File: src/rtl/ps2_pkg.sv
// ps2_pkg
// Shared definitions for the PS/2 keyboard front end: prefix byte values,
// the frame receiver state type and the packed key event record held in
// the event FIFO.
package ps2_pkg;

  localparam logic [7:0] PS2_PFX_EXT = 8'hE0;
  localparam logic [7:0] PS2_PFX_BRK = 8'hF0;

  typedef enum logic [1:0] {
    ST_IDLE,
    ST_DATA,
    ST_PARITY,
    ST_STOP
  } ps2_frame_state_t;

  // 'repeat' is a reserved word, so the repeat tag is called is_repeat
  typedef struct packed {
    logic       ext;
    logic       brk;
    logic       is_repeat;
    logic [7:0] code;
  } ps2_event_t;

endpackage

File: src/rtl/ps2_frame_rx.sv
// ps2_frame_rx
// Synchronises the raw PS/2 lines, detects falling edges of ps2_clk and
// shifts in 11-bit frames (start, 8 data LSB first, odd parity, stop).
// Ports:
//   clk, rst            system clock, synchronous active-high reset
//   ps2_clk, ps2_data   raw asynchronous PS/2 lines
//   rx_byte, rx_stb     received byte and its 1-cycle strobe
//   err_parity          1-cycle pulse, frame dropped for bad parity
//   err_frame           1-cycle pulse, bad start/stop or mid-frame timeout
module ps2_frame_rx
  import ps2_pkg::*;
#(
  parameter int SYNC_STAGES = 2,
  parameter int TIMEOUT_CYC = 50000
) (
  input  logic       clk,
  input  logic       rst,
  input  logic       ps2_clk,
  input  logic       ps2_data,
  output logic [7:0] rx_byte,
  output logic       rx_stb,
  output logic       err_parity,
  output logic       err_frame
);

  localparam int TO_W = $clog2(TIMEOUT_CYC + 1);

  logic [SYNC_STAGES-1:0] clk_sync;
  logic [SYNC_STAGES-1:0] data_sync;
  logic                   clk_prev;
  logic                   fall;
  logic                   data_bit;

  ps2_frame_state_t state;
  logic [2:0]       bit_cnt;
  logic [7:0]       shift;
  logic             par_bit;
  logic [TO_W-1:0]  to_cnt;

  // Synchronisers reset to the idle-high bus level so reset never fakes a fall
  always_ff @(posedge clk) begin
    if (rst) begin
      clk_sync  <= '1;
      data_sync <= '1;
      clk_prev  <= 1'b1;
    end else begin
      clk_sync  <= {clk_sync[SYNC_STAGES-2:0], ps2_clk};
      data_sync <= {data_sync[SYNC_STAGES-2:0], ps2_data};
      clk_prev  <= clk_sync[SYNC_STAGES-1];
    end
  end

  assign fall     = clk_prev & ~clk_sync[SYNC_STAGES-1];
  assign data_bit = data_sync[SYNC_STAGES-1];

  // Frame FSM; the timeout check comes last so it overrides any state move
  always_ff @(posedge clk) begin
    if (rst) begin
      state      <= ST_IDLE;
      bit_cnt    <= '0;
      shift      <= '0;
      par_bit    <= 1'b0;
      to_cnt     <= '0;
      rx_byte    <= '0;
      rx_stb     <= 1'b0;
      err_parity <= 1'b0;
      err_frame  <= 1'b0;
    end else begin
      rx_stb     <= 1'b0;
      err_parity <= 1'b0;
      err_frame  <= 1'b0;

      if (state == ST_IDLE || fall) to_cnt <= '0;
      else                          to_cnt <= to_cnt + 1'b1;

      case (state)
        ST_IDLE: begin
          if (fall && !data_bit) begin
            state   <= ST_DATA;
            bit_cnt <= '0;
          end
        end
        ST_DATA: begin
          if (fall) begin
            shift   <= {data_bit, shift[7:1]};
            bit_cnt <= bit_cnt + 1'b1;
            if (bit_cnt == 3'd7) state <= ST_PARITY;
          end
        end
        ST_PARITY: begin
          if (fall) begin
            par_bit <= data_bit;
            state   <= ST_STOP;
          end
        end
        ST_STOP: begin
          if (fall) begin
            state <= ST_IDLE;
            if (!data_bit)                    err_frame  <= 1'b1;
            else if (!(^{shift, par_bit}))    err_parity <= 1'b1;
            else begin
              rx_byte <= shift;
              rx_stb  <= 1'b1;
            end
          end
        end
        default: state <= ST_IDLE;
      endcase

      if (state != ST_IDLE && !fall && to_cnt == TO_W'(TIMEOUT_CYC - 1)) begin
        state     <= ST_IDLE;
        err_frame <= 1'b1;
      end
    end
  end

endmodule

File: src/rtl/ps2_kbd_event_rx.sv
// ps2_kbd_event_rx
// PS/2 keyboard front end: frame reception, E0/F0 prefix folding, held-key
// and typematic repeat tracking, new-press counter and a valid/ready event FIFO.
// Ports:
//   clk, rst                      system clock, synchronous active-high reset
//   ps2_clk, ps2_data             raw PS/2 lines
//   ev_valid/ev_ready             FIFO head handshake
//   ev_code/ev_ext/ev_brk/ev_repeat  head event fields (0 when empty)
//   fifo_level                    stored entries
//   is_press, held_code           currently held key
//   count                         new presses since reset
//   err_parity, err_frame         1-cycle error pulses
//   overflow                      sticky, event dropped on full FIFO
module ps2_kbd_event_rx
  import ps2_pkg::*;
#(
  parameter int FIFO_DEPTH  = 8,
  parameter int COUNT_W     = 8,
  parameter int SYNC_STAGES = 2,
  parameter int TIMEOUT_CYC = 50000,
  parameter bit REPEAT_EN   = 1'b1
) (
  input  logic                          clk,
  input  logic                          rst,
  input  logic                          ps2_clk,
  input  logic                          ps2_data,
  output logic                          ev_valid,
  input  logic                          ev_ready,
  output logic [7:0]                    ev_code,
  output logic                          ev_ext,
  output logic                          ev_brk,
  output logic                          ev_repeat,
  output logic [$clog2(FIFO_DEPTH):0]   fifo_level,
  output logic                          is_press,
  output logic [7:0]                    held_code,
  output logic [COUNT_W-1:0]            count,
  output logic                          err_parity,
  output logic                          err_frame,
  output logic                          overflow
);

  localparam int AW    = $clog2(FIFO_DEPTH);
  localparam int LVL_W = AW + 1;

  logic [7:0] rx_byte;
  logic       rx_stb;

  ps2_frame_rx #(
    .SYNC_STAGES (SYNC_STAGES),
    .TIMEOUT_CYC (TIMEOUT_CYC)
  ) u_frame (
    .clk        (clk),
    .rst        (rst),
    .ps2_clk    (ps2_clk),
    .ps2_data   (ps2_data),
    .rx_byte    (rx_byte),
    .rx_stb     (rx_stb),
    .err_parity (err_parity),
    .err_frame  (err_frame)
  );

  logic       pfx_ext;
  logic       pfx_brk;
  logic       push_valid;
  ps2_event_t push_ev;

  // Decoder: the byte strobe arrives at E+1, the registered push lands at E+2
  always_ff @(posedge clk) begin
    if (rst) begin
      pfx_ext    <= 1'b0;
      pfx_brk    <= 1'b0;
      push_valid <= 1'b0;
      push_ev    <= '0;
      is_press   <= 1'b0;
      held_code  <= '0;
      count      <= '0;
    end else begin
      push_valid <= 1'b0;
      if (rx_stb) begin
        if (rx_byte == PS2_PFX_EXT) begin
          pfx_ext <= 1'b1;
        end else if (rx_byte == PS2_PFX_BRK) begin
          pfx_brk <= 1'b1;
        end else begin
          pfx_ext <= 1'b0;
          pfx_brk <= 1'b0;
          if (pfx_brk) begin
            if (rx_byte == held_code) begin
              is_press  <= 1'b0;
              held_code <= '0;
            end
            push_valid <= 1'b1;
            push_ev    <= '{ext: pfx_ext, brk: 1'b1, is_repeat: 1'b0, code: rx_byte};
          end else if (is_press && rx_byte == held_code) begin
            push_valid <= REPEAT_EN;
            push_ev    <= '{ext: pfx_ext, brk: 1'b0, is_repeat: 1'b1, code: rx_byte};
          end else begin
            count      <= count + 1'b1;
            is_press   <= 1'b1;
            held_code  <= rx_byte;
            push_valid <= 1'b1;
            push_ev    <= '{ext: pfx_ext, brk: 1'b0, is_repeat: 1'b0, code: rx_byte};
          end
        end
      end
    end
  end

  ps2_event_t    mem [FIFO_DEPTH];
  logic [AW-1:0] wr_ptr;
  logic [AW-1:0] rd_ptr;
  logic          fifo_full;
  logic          do_pop;
  logic          do_push;

  assign fifo_full = (fifo_level == LVL_W'(FIFO_DEPTH));
  assign do_pop    = ev_valid & ev_ready;
  // A full FIFO still accepts a push when the head leaves in the same cycle
  assign do_push   = push_valid & (~fifo_full | do_pop);

  // Circular buffer; power-of-two depth lets the pointers wrap naturally
  always_ff @(posedge clk) begin
    if (rst) begin
      wr_ptr     <= '0;
      rd_ptr     <= '0;
      fifo_level <= '0;
      overflow   <= 1'b0;
    end else begin
      if (do_push) begin
        mem[wr_ptr] <= push_ev;
        wr_ptr      <= wr_ptr + 1'b1;
      end
      if (do_pop) rd_ptr <= rd_ptr + 1'b1;
      if (do_push && !do_pop)      fifo_level <= fifo_level + 1'b1;
      else if (!do_push && do_pop) fifo_level <= fifo_level - 1'b1;
      if (push_valid && !do_push) overflow <= 1'b1;
    end
  end

  assign ev_valid  = (fifo_level != '0);
  assign ev_code   = ev_valid ? mem[rd_ptr].code      : 8'h00;
  assign ev_ext    = ev_valid ? mem[rd_ptr].ext       : 1'b0;
  assign ev_brk    = ev_valid ? mem[rd_ptr].brk       : 1'b0;
  assign ev_repeat = ev_valid ? mem[rd_ptr].is_repeat : 1'b0;

endmodule

File: config.mk
export PLATFORM = ihp-sg13g2
export DESIGN_NAME = ps2_kbd_event_rx
export DESIGN_NICKNAME = d
export VERILOG_FILES = /design/src/rtl/ps2_pkg.sv /design/src/rtl/ps2_frame_rx.sv /design/src/rtl/ps2_kbd_event_rx.sv
export SDC_FILE = /design/constraint.sdc
export NUM_CORES = 1
export LEC_CHECK = 0
export ABC_CLOCK_PERIOD_IN_PS = 2160
export BUFFER_PORTS_ARGS = -buffer_cell sg13g2_buf_2
export CORE_ASPECT_RATIO = 0.75
export CORE_MARGIN = 20
export CORE_UTILIZATION = 45
export DETAILED_ROUTE_END_ITERATION = 7
export HOLD_SLACK_MARGIN = 0.05
export PLACE_DENSITY_LB_ADDON = 0.2
export SYNTH_ARGS = -nofsm -noshare
export SYNTH_HDL_FRONTEND = slang
export SYNTH_SLANG_ARGS = --single-unit
File: constraint.sdc
create_clock -name clk -period 2.16 [get_ports clk]
set_input_delay 0.54 -clock clk [delete_from_list [all_inputs] [get_ports clk]]
set_output_delay 0.54 -clock clk [all_outputs]
set_load 0.02 [all_outputs]
==> results of run 1 <==
-- synth_stat cells --
master	instances
dfrbpq_1	179
mux2_1	109
nand2_1	65
a21oi_1	53
nor2_1	50
buf_1	46
o21ai_1	24
mux4_1	22
nor2b_1	20
xor2_1	20
nand4_1	19
inv_1	18
nand3_1	17
xnor2_1	16
nand2b_1	14
nor3_1	13
and2_1	9
buf_8	9
or2_1	8
buf_4	7
or3_1	7
buf_2	5
nor4_1	5
a221oi_1	4
a22oi_1	4
nor4_2	4
a21o_1	2
and3_1	2
nand3b_1	2
a21oi_2	1
mux2_2	1
or2_2	1
or3_2	1
or4_1	1
tiehi	1
-- sequential cells by signal (all words and copies together) (netlist names), 2 cells and up, named ones only --
register / cells
count: 8
fifo_level: 4
held_code: 8
mem: 88
push_ev: 11
rd_ptr: 3
u_frame.bit_cnt: 3
u_frame.clk_sync: 2
u_frame.data_sync: 2
u_frame.rx_byte: 8
u_frame.shift: 8
u_frame.state: 2
u_frame.to_cnt: 16
wr_ptr: 3
-- through the flow --
stage | total power, uW | hold WS, ns
after floorplan | 4600 | 0.264
after global placement | 4620 | 0.268
after detailed placement | 4620 | 0.276
after CTS | 7910 | 0.286
after global routing | 8070 | 0.296
final | 7860 | 0.283
-- power by group through the flow --
stage	sequential (uW)	clock [uW]	combinational (uW)
after floorplan	4540	0	64.0
after global placement	4540	0	74.4
after detailed placement	4540	0	74.7
after CTS	4500	3330	75.0
after global routing	4500	3480	92.5
final	4500	3280	79.4
-- critical path: stages, from the launching register on --
cell,delay [ns]
dfrbpq_1,0.21
buf_4,0.17
buf_4,0.18
mux4_1,0.24
nand2_1,0.05
a21oi_1,0.08
buf_2,0.12
-- kinds of logic after synthesis --
family | count (synthesis) | synth area share, %
buf+inv | 85 | 4.99
compound gates | 88 | 5.29
mux | 132 | 17.9
flops | 179 | 55.3
other cells | 1 | 0.0458
xor+xnor | 36 | 3.29
simple gates | 238 | 13.2
-- worst max-delay path by stage --
stage	endpoint	slack, ns	cells after the start
final	ev_code[4]	0.20	6
after global placement	mem[6][6]	0.37	6
after floorplan	ev_brk	0.66	5
after global routing	ev_code[6]	0.06	6
after CTS	ev_code[4]	0.05	6
after detailed placement	mem[6][9]	0.33	6
-- final cells by class --
cell class | instances | area (um^2) | share of cell area (%)
Sequential cell | 179 | 8770 | 46.3
Clock buffer | 49 | 1500 | 7.94
Timing Repair Buffer | 110 | 900 | 4.75
Inverter | 18 | 98.0 | 0.517
Multi-Input combinational cell | 494 | 6300 | 33.2
Clock inverter | 13 | 70.8 | 0.374
Tie cell | 179 | 1300 | 6.86
-- per-layer routing --
layer   GRT usage [%]  vias to the layer above  share of wire (%)
Metal5              0                        -                  0
Metal4              0                        0               0.56
Metal3           11.9                       31                 49
Metal2           14.5                     2476                 51
Metal1              -                     3177                  -
-- what timing repair did --
item | 4_1_cts | 5_1_grt
hold buffers | 0 | 0
endpoints found under the setup margin | 0 | 2
resized for setup | 0 | 2
==> flow_summary.yaml, run 1 <==
power:
  combPwrFrac_pct: 1.0
  power_density_nw_per_um2: 415
  p_sw_uw: 1130
  p_int_uw: 6730
  vdd_drop_max_mv: 9.76
  p_sw_share_pct: 14.4
  p_leak_uw: 1.07
  power.clock.fraction_pct: 41.7
  seqPwrFrac_pct: 57.2
synth:
  synth_area_leaders: "dfrbpq_1 55%, mux2_1 12%, mux4_1 5.3%"
  ys_ff_latch: 179
  synth.largest_area_cell: "dfrbpq_1"
  synth_cell_types: 35
  synth.cell_area_um2: 15900
  synth_top_area_share_pct: 55.3
  syn_inst: 759
  synth_seq_area_share_pct: 55.3
  synth_area_per_cell_um2: 20.9
  yosys_warnings: 1
grt:
  grt_antenna_before_repair: 0
  grt_max_degree: 17
  grt_pass1_vias: 6335
  grt_pass1_wl_mm: 40.7
  globalRoute.totalOverflow: 0
  grt_usage_pct: 6.56
layout:
  post-route-util_pct: 55.1
  final_cells: 1042
  area_growth_pct: 19.4
  antenna_cells: 0
  final_area_um2: 18900
  final_nets: 1036
  fill_cells: 1806
  layout_common_cells: "179 x dfrbpq_1, 179 x tiehi, 109 x mux2_1, 65 x nand2_1, 63 x buf_1"
  drive_gt1_share_pct: 9.98
timing:
  grt_setup_unrepaired: "no"
  fin_crit_sh_pct: 90.8
  hold_viol: 0
  setup_viol: 0
  slew_headroom_pct: 85.9
  fin_crit_ns: 1.96
  fin_skew_ns: 0.00972
  maxSlewViolCount: 0
  setup_tns_ns: 0
  max_freq_mhz: 510
  fin_ws_ns: 0.198
  drv_fanout: 1
  worst_slew_pin_slew_ns: 0.353
floorplan:
  tapCellCount: 0
  die_area_um2: 52000
  core_area_um2: 34400
  die_w_um: 257
  die_h_um: 203
  placementRows: 42
  start_util_pct: 46.2
  io_pins: 41
routing:
  drtAntennaViolNets: 0
  drt_first_pass_iters: 7
  wl_per_cell_um: 23.9
  metal2_length_mm: 12.7
  metal3WireLength_mm: 12.1
  wl_mm: 24.9
  dr.first_iter.drc_count: 209
  drc: 0
  vias_per_cell: 5.45
  via_count: 5684
  wl_metal4_um: 140
place:
  dp_cells: 980
  gp_congestion: 0.479
  pre_cts_ws_ns: 0.327
  io_buffers: 40
  place_area_um2: 17400
  hpwl_mm: 18.3
critical_path:
  worst-setup-path-type: "flip-flop to primary output"
  reg2reg_to: "mem[6][0]"
  cp.required_ns: 1.62
  crit_fanout: 7
  reg2reg_slack_ns: 0.52
  reg2reg_depth: 7
  r2r-start: "fifo_level[0]"
  critical_path.endpoint_type: "primary output"
  arrival_ns: 1.42
  cp-start-kind: "flip-flop"
job:
  maxCapViolations: 0
clocking:
  cts_inserted_buffers: 49
  clk_path_buf_depth: 3
  htree_levels: 5
  clk_pin_slew_worst_paths_ns: 0.03
  root_buffer: "buf_8"
  postCtsSetupBuffers: 0
  cts_tree: "built"
  clock-sinks: 179
  clk_latency_ns: 0.38
worst_hold_path:
  worst_hold_path.endpoint: "u_frame.clk_sync[1]"
  hp-start: "u_frame.clk_sync[0]"
  whs_path_depth: 1
  hold_class: "flip-flop to flip-flop"
run_status:
  violations: "fanout limit"
  status: "finished, violations left"
Note: power is estimated with default switching activity, not from simulation.
==> inputs of run 2 (changes only) <==
--- a/config.mk
+++ b/config.mk
@@ -5,9 +5,9 @@
 export SDC_FILE = /design/constraint.sdc
 export NUM_CORES = 1
 export LEC_CHECK = 0
-export ABC_CLOCK_PERIOD_IN_PS = 2160
+export ABC_CLOCK_PERIOD_IN_PS = 2100
 export BUFFER_PORTS_ARGS = -buffer_cell sg13g2_buf_2
-export CORE_ASPECT_RATIO = 0.75
+export CAP_MARGIN = 25
 export CORE_MARGIN = 20
 export CORE_UTILIZATION = 45
 export DETAILED_ROUTE_END_ITERATION = 7
==> constraint.sdc (replaced) <==
create_clock -name clk -period 2.1 [get_ports clk]
set_input_delay 0.525 -clock clk [delete_from_list [all_inputs] [get_ports clk]]
set_output_delay 0.525 -clock clk [all_outputs]
set_load 0.02 [all_outputs]
==> run 2 against run 1 <==
The run still ends with fanout limit unresolved. Via count fell by 0.67%. Final area hardly changed. Worst setup slack worse by 0.055 ns. Combinational power increased by 3.5%. Sequential power increased by 3%. Core utilization is 0.67 points higher. Cell count is 0.38% lower. Wire length is 2.2% lower. Largest power group unchanged.
==> flow_summary.yaml, run 2 (synthesis gave the netlist of run 1 again) <==
timing:
  grt_setup_unrepaired: "no"
  fin_skew_ns: 0.00427
  worst_slew_pin_slew_ns: 0.347
  fin_ws_ns: 0.143
  setup_viol: 0
  maxSlewViolCount: 0
  drv_fanout: 1
  fin_crit_sh_pct: 93.2
  slew_headroom_pct: 86.2
  fin_crit_ns: 1.96
  max_freq_mhz: 511
  hold_viol: 0
  setup_tns_ns: 0
routing:
  wl_mm: 24.3
  vias_per_cell: 5.44
  via_count: 5646
  dr.first_iter.drc_count: 164
  metal2_length_mm: 13.4
  metal3WireLength_mm: 10.8
  drc: 0
  wl_per_cell_um: 23.5
  drtAntennaViolNets: 0
  wl_metal4_um: 148
  drt_first_pass_iters: 4
clocking:
  clock-sinks: 179
  cts_inserted_buffers: 49
  htree_levels: 5
  postCtsSetupBuffers: 0
  cts_hold_buffers: 0
  cts_tree: "built"
  clk_path_buf_depth: 3
  root_buffer: "buf_8"
  clk_pin_slew_worst_paths_ns: 0.03
  cts_resized: 0
  clk_latency_ns: 0.37
critical_path:
  cp-start-kind: "flip-flop"
  worst-setup-path-type: "flip-flop to primary output"
  arrival_ns: 1.43
  critical_path.endpoint_type: "primary output"
  crit_fanout: 7
  cp.required_ns: 1.57
place:
  hpwl_mm: 18.1
  place_area_um2: 17400
  pre_cts_ws_ns: 0.293
  gp_congestion: 0.474
  io_buffers: 40
layout:
  post-route-util_pct: 55.8
  layout_common_cells: "179 x tiehi, 178 x dfrbpq_1, 109 x mux2_1, 65 x nand2_1, 56 x buf_1"
  largestRegisters: "mem: 88 flops, u_frame.to_cnt: 16 flops, push_ev: 11 flops"
  fill_cells: 1804
  final_common_cell: "tiehi"
  area_growth_pct: 19.4
  top_register: "mem"
  final_area_um2: 18900
  drive_gt1_share_pct: 10.4
  antenna_cells: 0
  final_nets: 1032
  largest_reg_flops: 88
power:
  power_density_nw_per_um2: 427
  vdd_drop_max_mv: 20.7
  p_leak_uw: 1.04
run_status:
  status: "finished, violations left"
  violations: "fanout limit"
floorplan:
  io_pins: 41
  start_util_pct: 46.7
  core_area_um2: 34000
  placementRows: 48
  die_h_um: 228
  tapCellCount: 0
  die_w_um: 228
  die_area_um2: 51900
grt:
  grt_max_degree: 17
  grt_antenna_before_repair: 0
  grt_usage_pct: 6.49
  grt_pass1_wl_mm: 39.2
  globalRoute.totalOverflow: 0
  grt_pass1_vias: 6121
job:
  maxCapViolations: 0
worst_hold_path:
  hold_class: "flip-flop to flip-flop"
[run 2: changes by cell type in the layout (fill, tap and decap cells not counted), sizes merged]
cell	before	now
buf	159	155
[run 2: power breakdown]
| group | switching (uW) | internal (uW) | total [uW] |
|---|---|---|---|
| registers | 4.96 | 4620 | 4630 |
| logic | 62.3 | 19.8 | 82.2 |
| clock network | 1100 | 2280 | 3370 |
| total | 1160 | 6920 | 8090 |
[run 2: routing by layer]
layer   GRT usage [%]  share of wire [%]
Metal2           15.9                 55
Metal3           10.6                 44
Metal4              0               0.61
Metal5              0              0.016
[run 2: cell type report]
type	instances	area, um^2	share of cell area [%]
multi-input combinational	494	6300	33.2
clock inverter	13	70.8	0.374
tie	179	1300	6.86
inverter	18	98.0	0.517
timing repair buffer	106	905	4.78
sequential	179	8770	46.3
clock buffer	49	1500	7.94
[run 2: per-stage QoR]
step / power, uW / hold WS, ns / std cells
after global placement: 4750 / 0.268 / 976
after floorplan: 4730 / 0.264 / 937
after CTS: 8130 / 0.282 / 1038
after detailed placement: 4750 / 0.271 / 976
final: 8090 / 0.279 / 1038
after global routing: 8300 / 0.291 / 1038
[run 2: final timing paths]
path,startpoint,end,slack (ns),cells past startpoint
setup / recovery,fifo_level[1],ev_code[0],0.14,6
hold reg to reg,u_frame.data_sync[0],u_frame.data_sync[1],0.28,1
setup reg to reg,u_frame.rx_byte[4],count[7],0.48,7
hold / removal,u_frame.data_sync[0],u_frame.data_sync[1],0.28,1
[run 2: worst max-delay path, stage by stage, from the launching register on]
cell      delay [ns]
dfrbpq_1        0.22
or2_2           0.19
nor3_1          0.09
buf_1           0.18
buf_2           0.18
a21oi_1         0.07
buf_2           0.12
==> inputs of run 3 (changes only) <==
--- a/config.mk
+++ b/config.mk
@@ -8,8 +8,10 @@
 export ABC_CLOCK_PERIOD_IN_PS = 2100
 export BUFFER_PORTS_ARGS = -buffer_cell sg13g2_buf_2
 export CAP_MARGIN = 25
+export CELL_PAD_IN_SITES_DETAIL_PLACEMENT = 2
+export CELL_PAD_IN_SITES_GLOBAL_PLACEMENT = 2
 export CORE_MARGIN = 20
-export CORE_UTILIZATION = 45
+export CORE_UTILIZATION = 44
 export DETAILED_ROUTE_END_ITERATION = 7
 export HOLD_SLACK_MARGIN = 0.05
 export PLACE_DENSITY_LB_ADDON = 0.2
==> run 3 against run 2 <==
The run still ends with fanout limit unresolved. Combinational power grew 8.8%. Total power grew 0.37%. Flip-flop and latch count is the same. Non-clock buffer count shrank 7. Die area grew 1.9%. Fmax grew 1.8%. Critical path depth shrank 1. Critical path type unchanged.
==> flow_summary.yaml, run 3 (synthesis gave the netlist of run 1 again) <==
clocking:
  clk_latency_ns: 0.37
  cts_tree: "built"
  clock-sinks: 179
  root_buffer: "buf_8"
  htree_levels: 5
  clk_pin_slew_worst_paths_ns: 0.03
  cts_hold_buffers: 0
  clk_path_buf_depth: 3
  cts_inserted_buffers: 49
critical_path:
  reg2reg_depth: 7
  r2r-start: "u_frame.rx_byte[4]"
  crit_fanout: 8
  arrival_ns: 1.40
  cp.required_ns: 1.57
  reg2reg_to: "count[0]"
  critical_path.endpoint_type: "primary output"
  worst-setup-path-type: "flip-flop to primary output"
  startpoint: "fifo_level[2]"
  reg2reg_slack_ns: 0.47
  cp-start-kind: "flip-flop"
worst_hold_path:
  worst_hold_path.endpoint: "u_frame.clk_sync[1]"
  whs_path_depth: 1
  hold_class: "flip-flop to flip-flop"
  hp-start: "u_frame.clk_sync[0]"
job:
  maxCapViolations: 0
timing:
  maxSlewViolCount: 0
  fin_crit_sh_pct: 91.5
  drv_fanout: 1
  worst_slew_pin_slew_ns: 0.361
  slew_headroom_pct: 85.6
  setup_viol: 0
  setup_tns_ns: 0
  grt_setup_unrepaired: "no"
  fin_crit_ns: 1.92
  hold_viol: 0
  max_freq_mhz: 520
  fin_skew_ns: 0.00791
routing:
  metal3WireLength_mm: 11.5
  wl_mm: 29.5
  vias_per_cell: 5.75
  wl_per_cell_um: 28.6
  drc: 0
  dr.first_iter.drc_count: 221
  drt_first_pass_iters: 4
  via_count: 5931
  wl_metal4_um: 56
  metal2_length_mm: 17.9
  drtAntennaViolNets: 0
floorplan:
  start_util_pct: 45.2
  die_w_um: 230
  placementRows: 49
  io_pins: 41
  core_area_um2: 35100
  tapCellCount: 0
  die_h_um: 230
  die_area_um2: 52800
layout:
  top_register: "mem"
  largestRegisters: "mem: 88 flops, u_frame.to_cnt: 16 flops, push_ev: 11 flops"
  area_growth_pct: 19.3
  layout_common_cells: "179 x tiehi, 178 x dfrbpq_1, 109 x mux2_1, 65 x nand2_1, 53 x a21oi_1"
  drive_gt1_share_pct: 10.7
  final_nets: 1025
  final_common_cell: "tiehi"
  largest_reg_flops: 88
  antenna_cells: 0
grt:
  grt_usage_pct: 7.69
  grt_antenna_before_repair: 0
  grt_max_degree: 17
  grt_pass1_wl_mm: 47.5
  grt_pass1_vias: 6779
  globalRoute.totalOverflow: 0
run_status:
  status: "finished, violations left"
  violations: "fanout limit"
power:
  p_leak_uw: 1.10
  power_density_nw_per_um2: 429
  p_total_uw: 8120
  vdd_drop_max_mv: 10.8
place:
  gp_congestion: 0.474
  hpwl_mm: 21.2
  io_buffers: 40
==> run 3: changes by cell type in the layout (fill, tap and decap cells not counted), sizes merged <==
cell	change
buf	-7
==> run 3: power breakdown <==
part / internal (uW) / switching, uW / total [uW]
Combinational: 19.8 / 69.5 / 89.4
Clock: 2280 / 1120 / 3400
Sequential: 4620 / 6.38 / 4630
Total: 6920 / 1190 / 8120
==> run 3: what timing repair did <==
| item | CTS | global route |
|---|---|---|
| cloned | 0 | 0 |
| endpoints found under the hold margin | 0 | 0 |
| setup buffers | 0 | 0 |
| gates resized for setup | 1 | 3 |
| endpoints found under the setup margin | 8 | 10 |
==> run 3: how the worst max path moves through the flow <==
| stage | slack, ns | cells after the start | end |
|---|---|---|---|
| floorplan | 0.62 | 5 | ev_brk |
| global placement | 0.31 | 6 | mem[6][6] |
| detailed placement | 0.27 | 6 | mem[6][6] |
| CTS | 0.0009 | 5 | ev_code[4] |
| global route | 0.01 | 5 | ev_code[2] |
| finish | 0.18 | 5 | ev_code[4] |
==> run 3: layer usage <==
layer	vias up	part of all wire, %	GRT usage [%]
Metal5	-	0	0
Metal1	3146	-	-
Metal3	11	39	11.1
Metal2	2774	61	20.8
Metal4	0	0.19	0
==> run 3: metrics by stage <==
stage | setup slack [ns] | area [um^2] | hold slack [ns] | util (%) | instances
2_1_floorplan | 0.617 | 17200 | 0.264 | - | 937
3_3_place_gp | 0.306 | 17300 | 0.269 | 49.4 | 969
3_5_place_dp | 0.273 | 17300 | 0.273 | 49.4 | 969
4_1_cts | 0.000902 | 18900 | 0.284 | 53.9 | 1031
5_1_grt | 0.00965 | 18900 | 0.289 | 53.9 | 1031
6_report | 0.178 | 18900 | 0.281 | 53.9 | 1031
==> run 3: worst max-delay path, stage by stage, from the launching register on <==
cell and delay (ns):
dfrbpq_1 0.23, or2_2 0.20, nor3_2 0.22, buf_2 0.21, a21oi_1 0.06, buf_2 0.11
==> run 3: final cells by class <==
type                            count  area [um^2]
Timing Repair Buffer               99          880
Clock buffer                       49         1500
Fill cell                        2035        16200
Inverter                           18         98.0
Sequential cell                   179         8770
Tie cell                          179         1300
Multi-Input combinational cell    494         6300
Clock inverter                     13         70.8
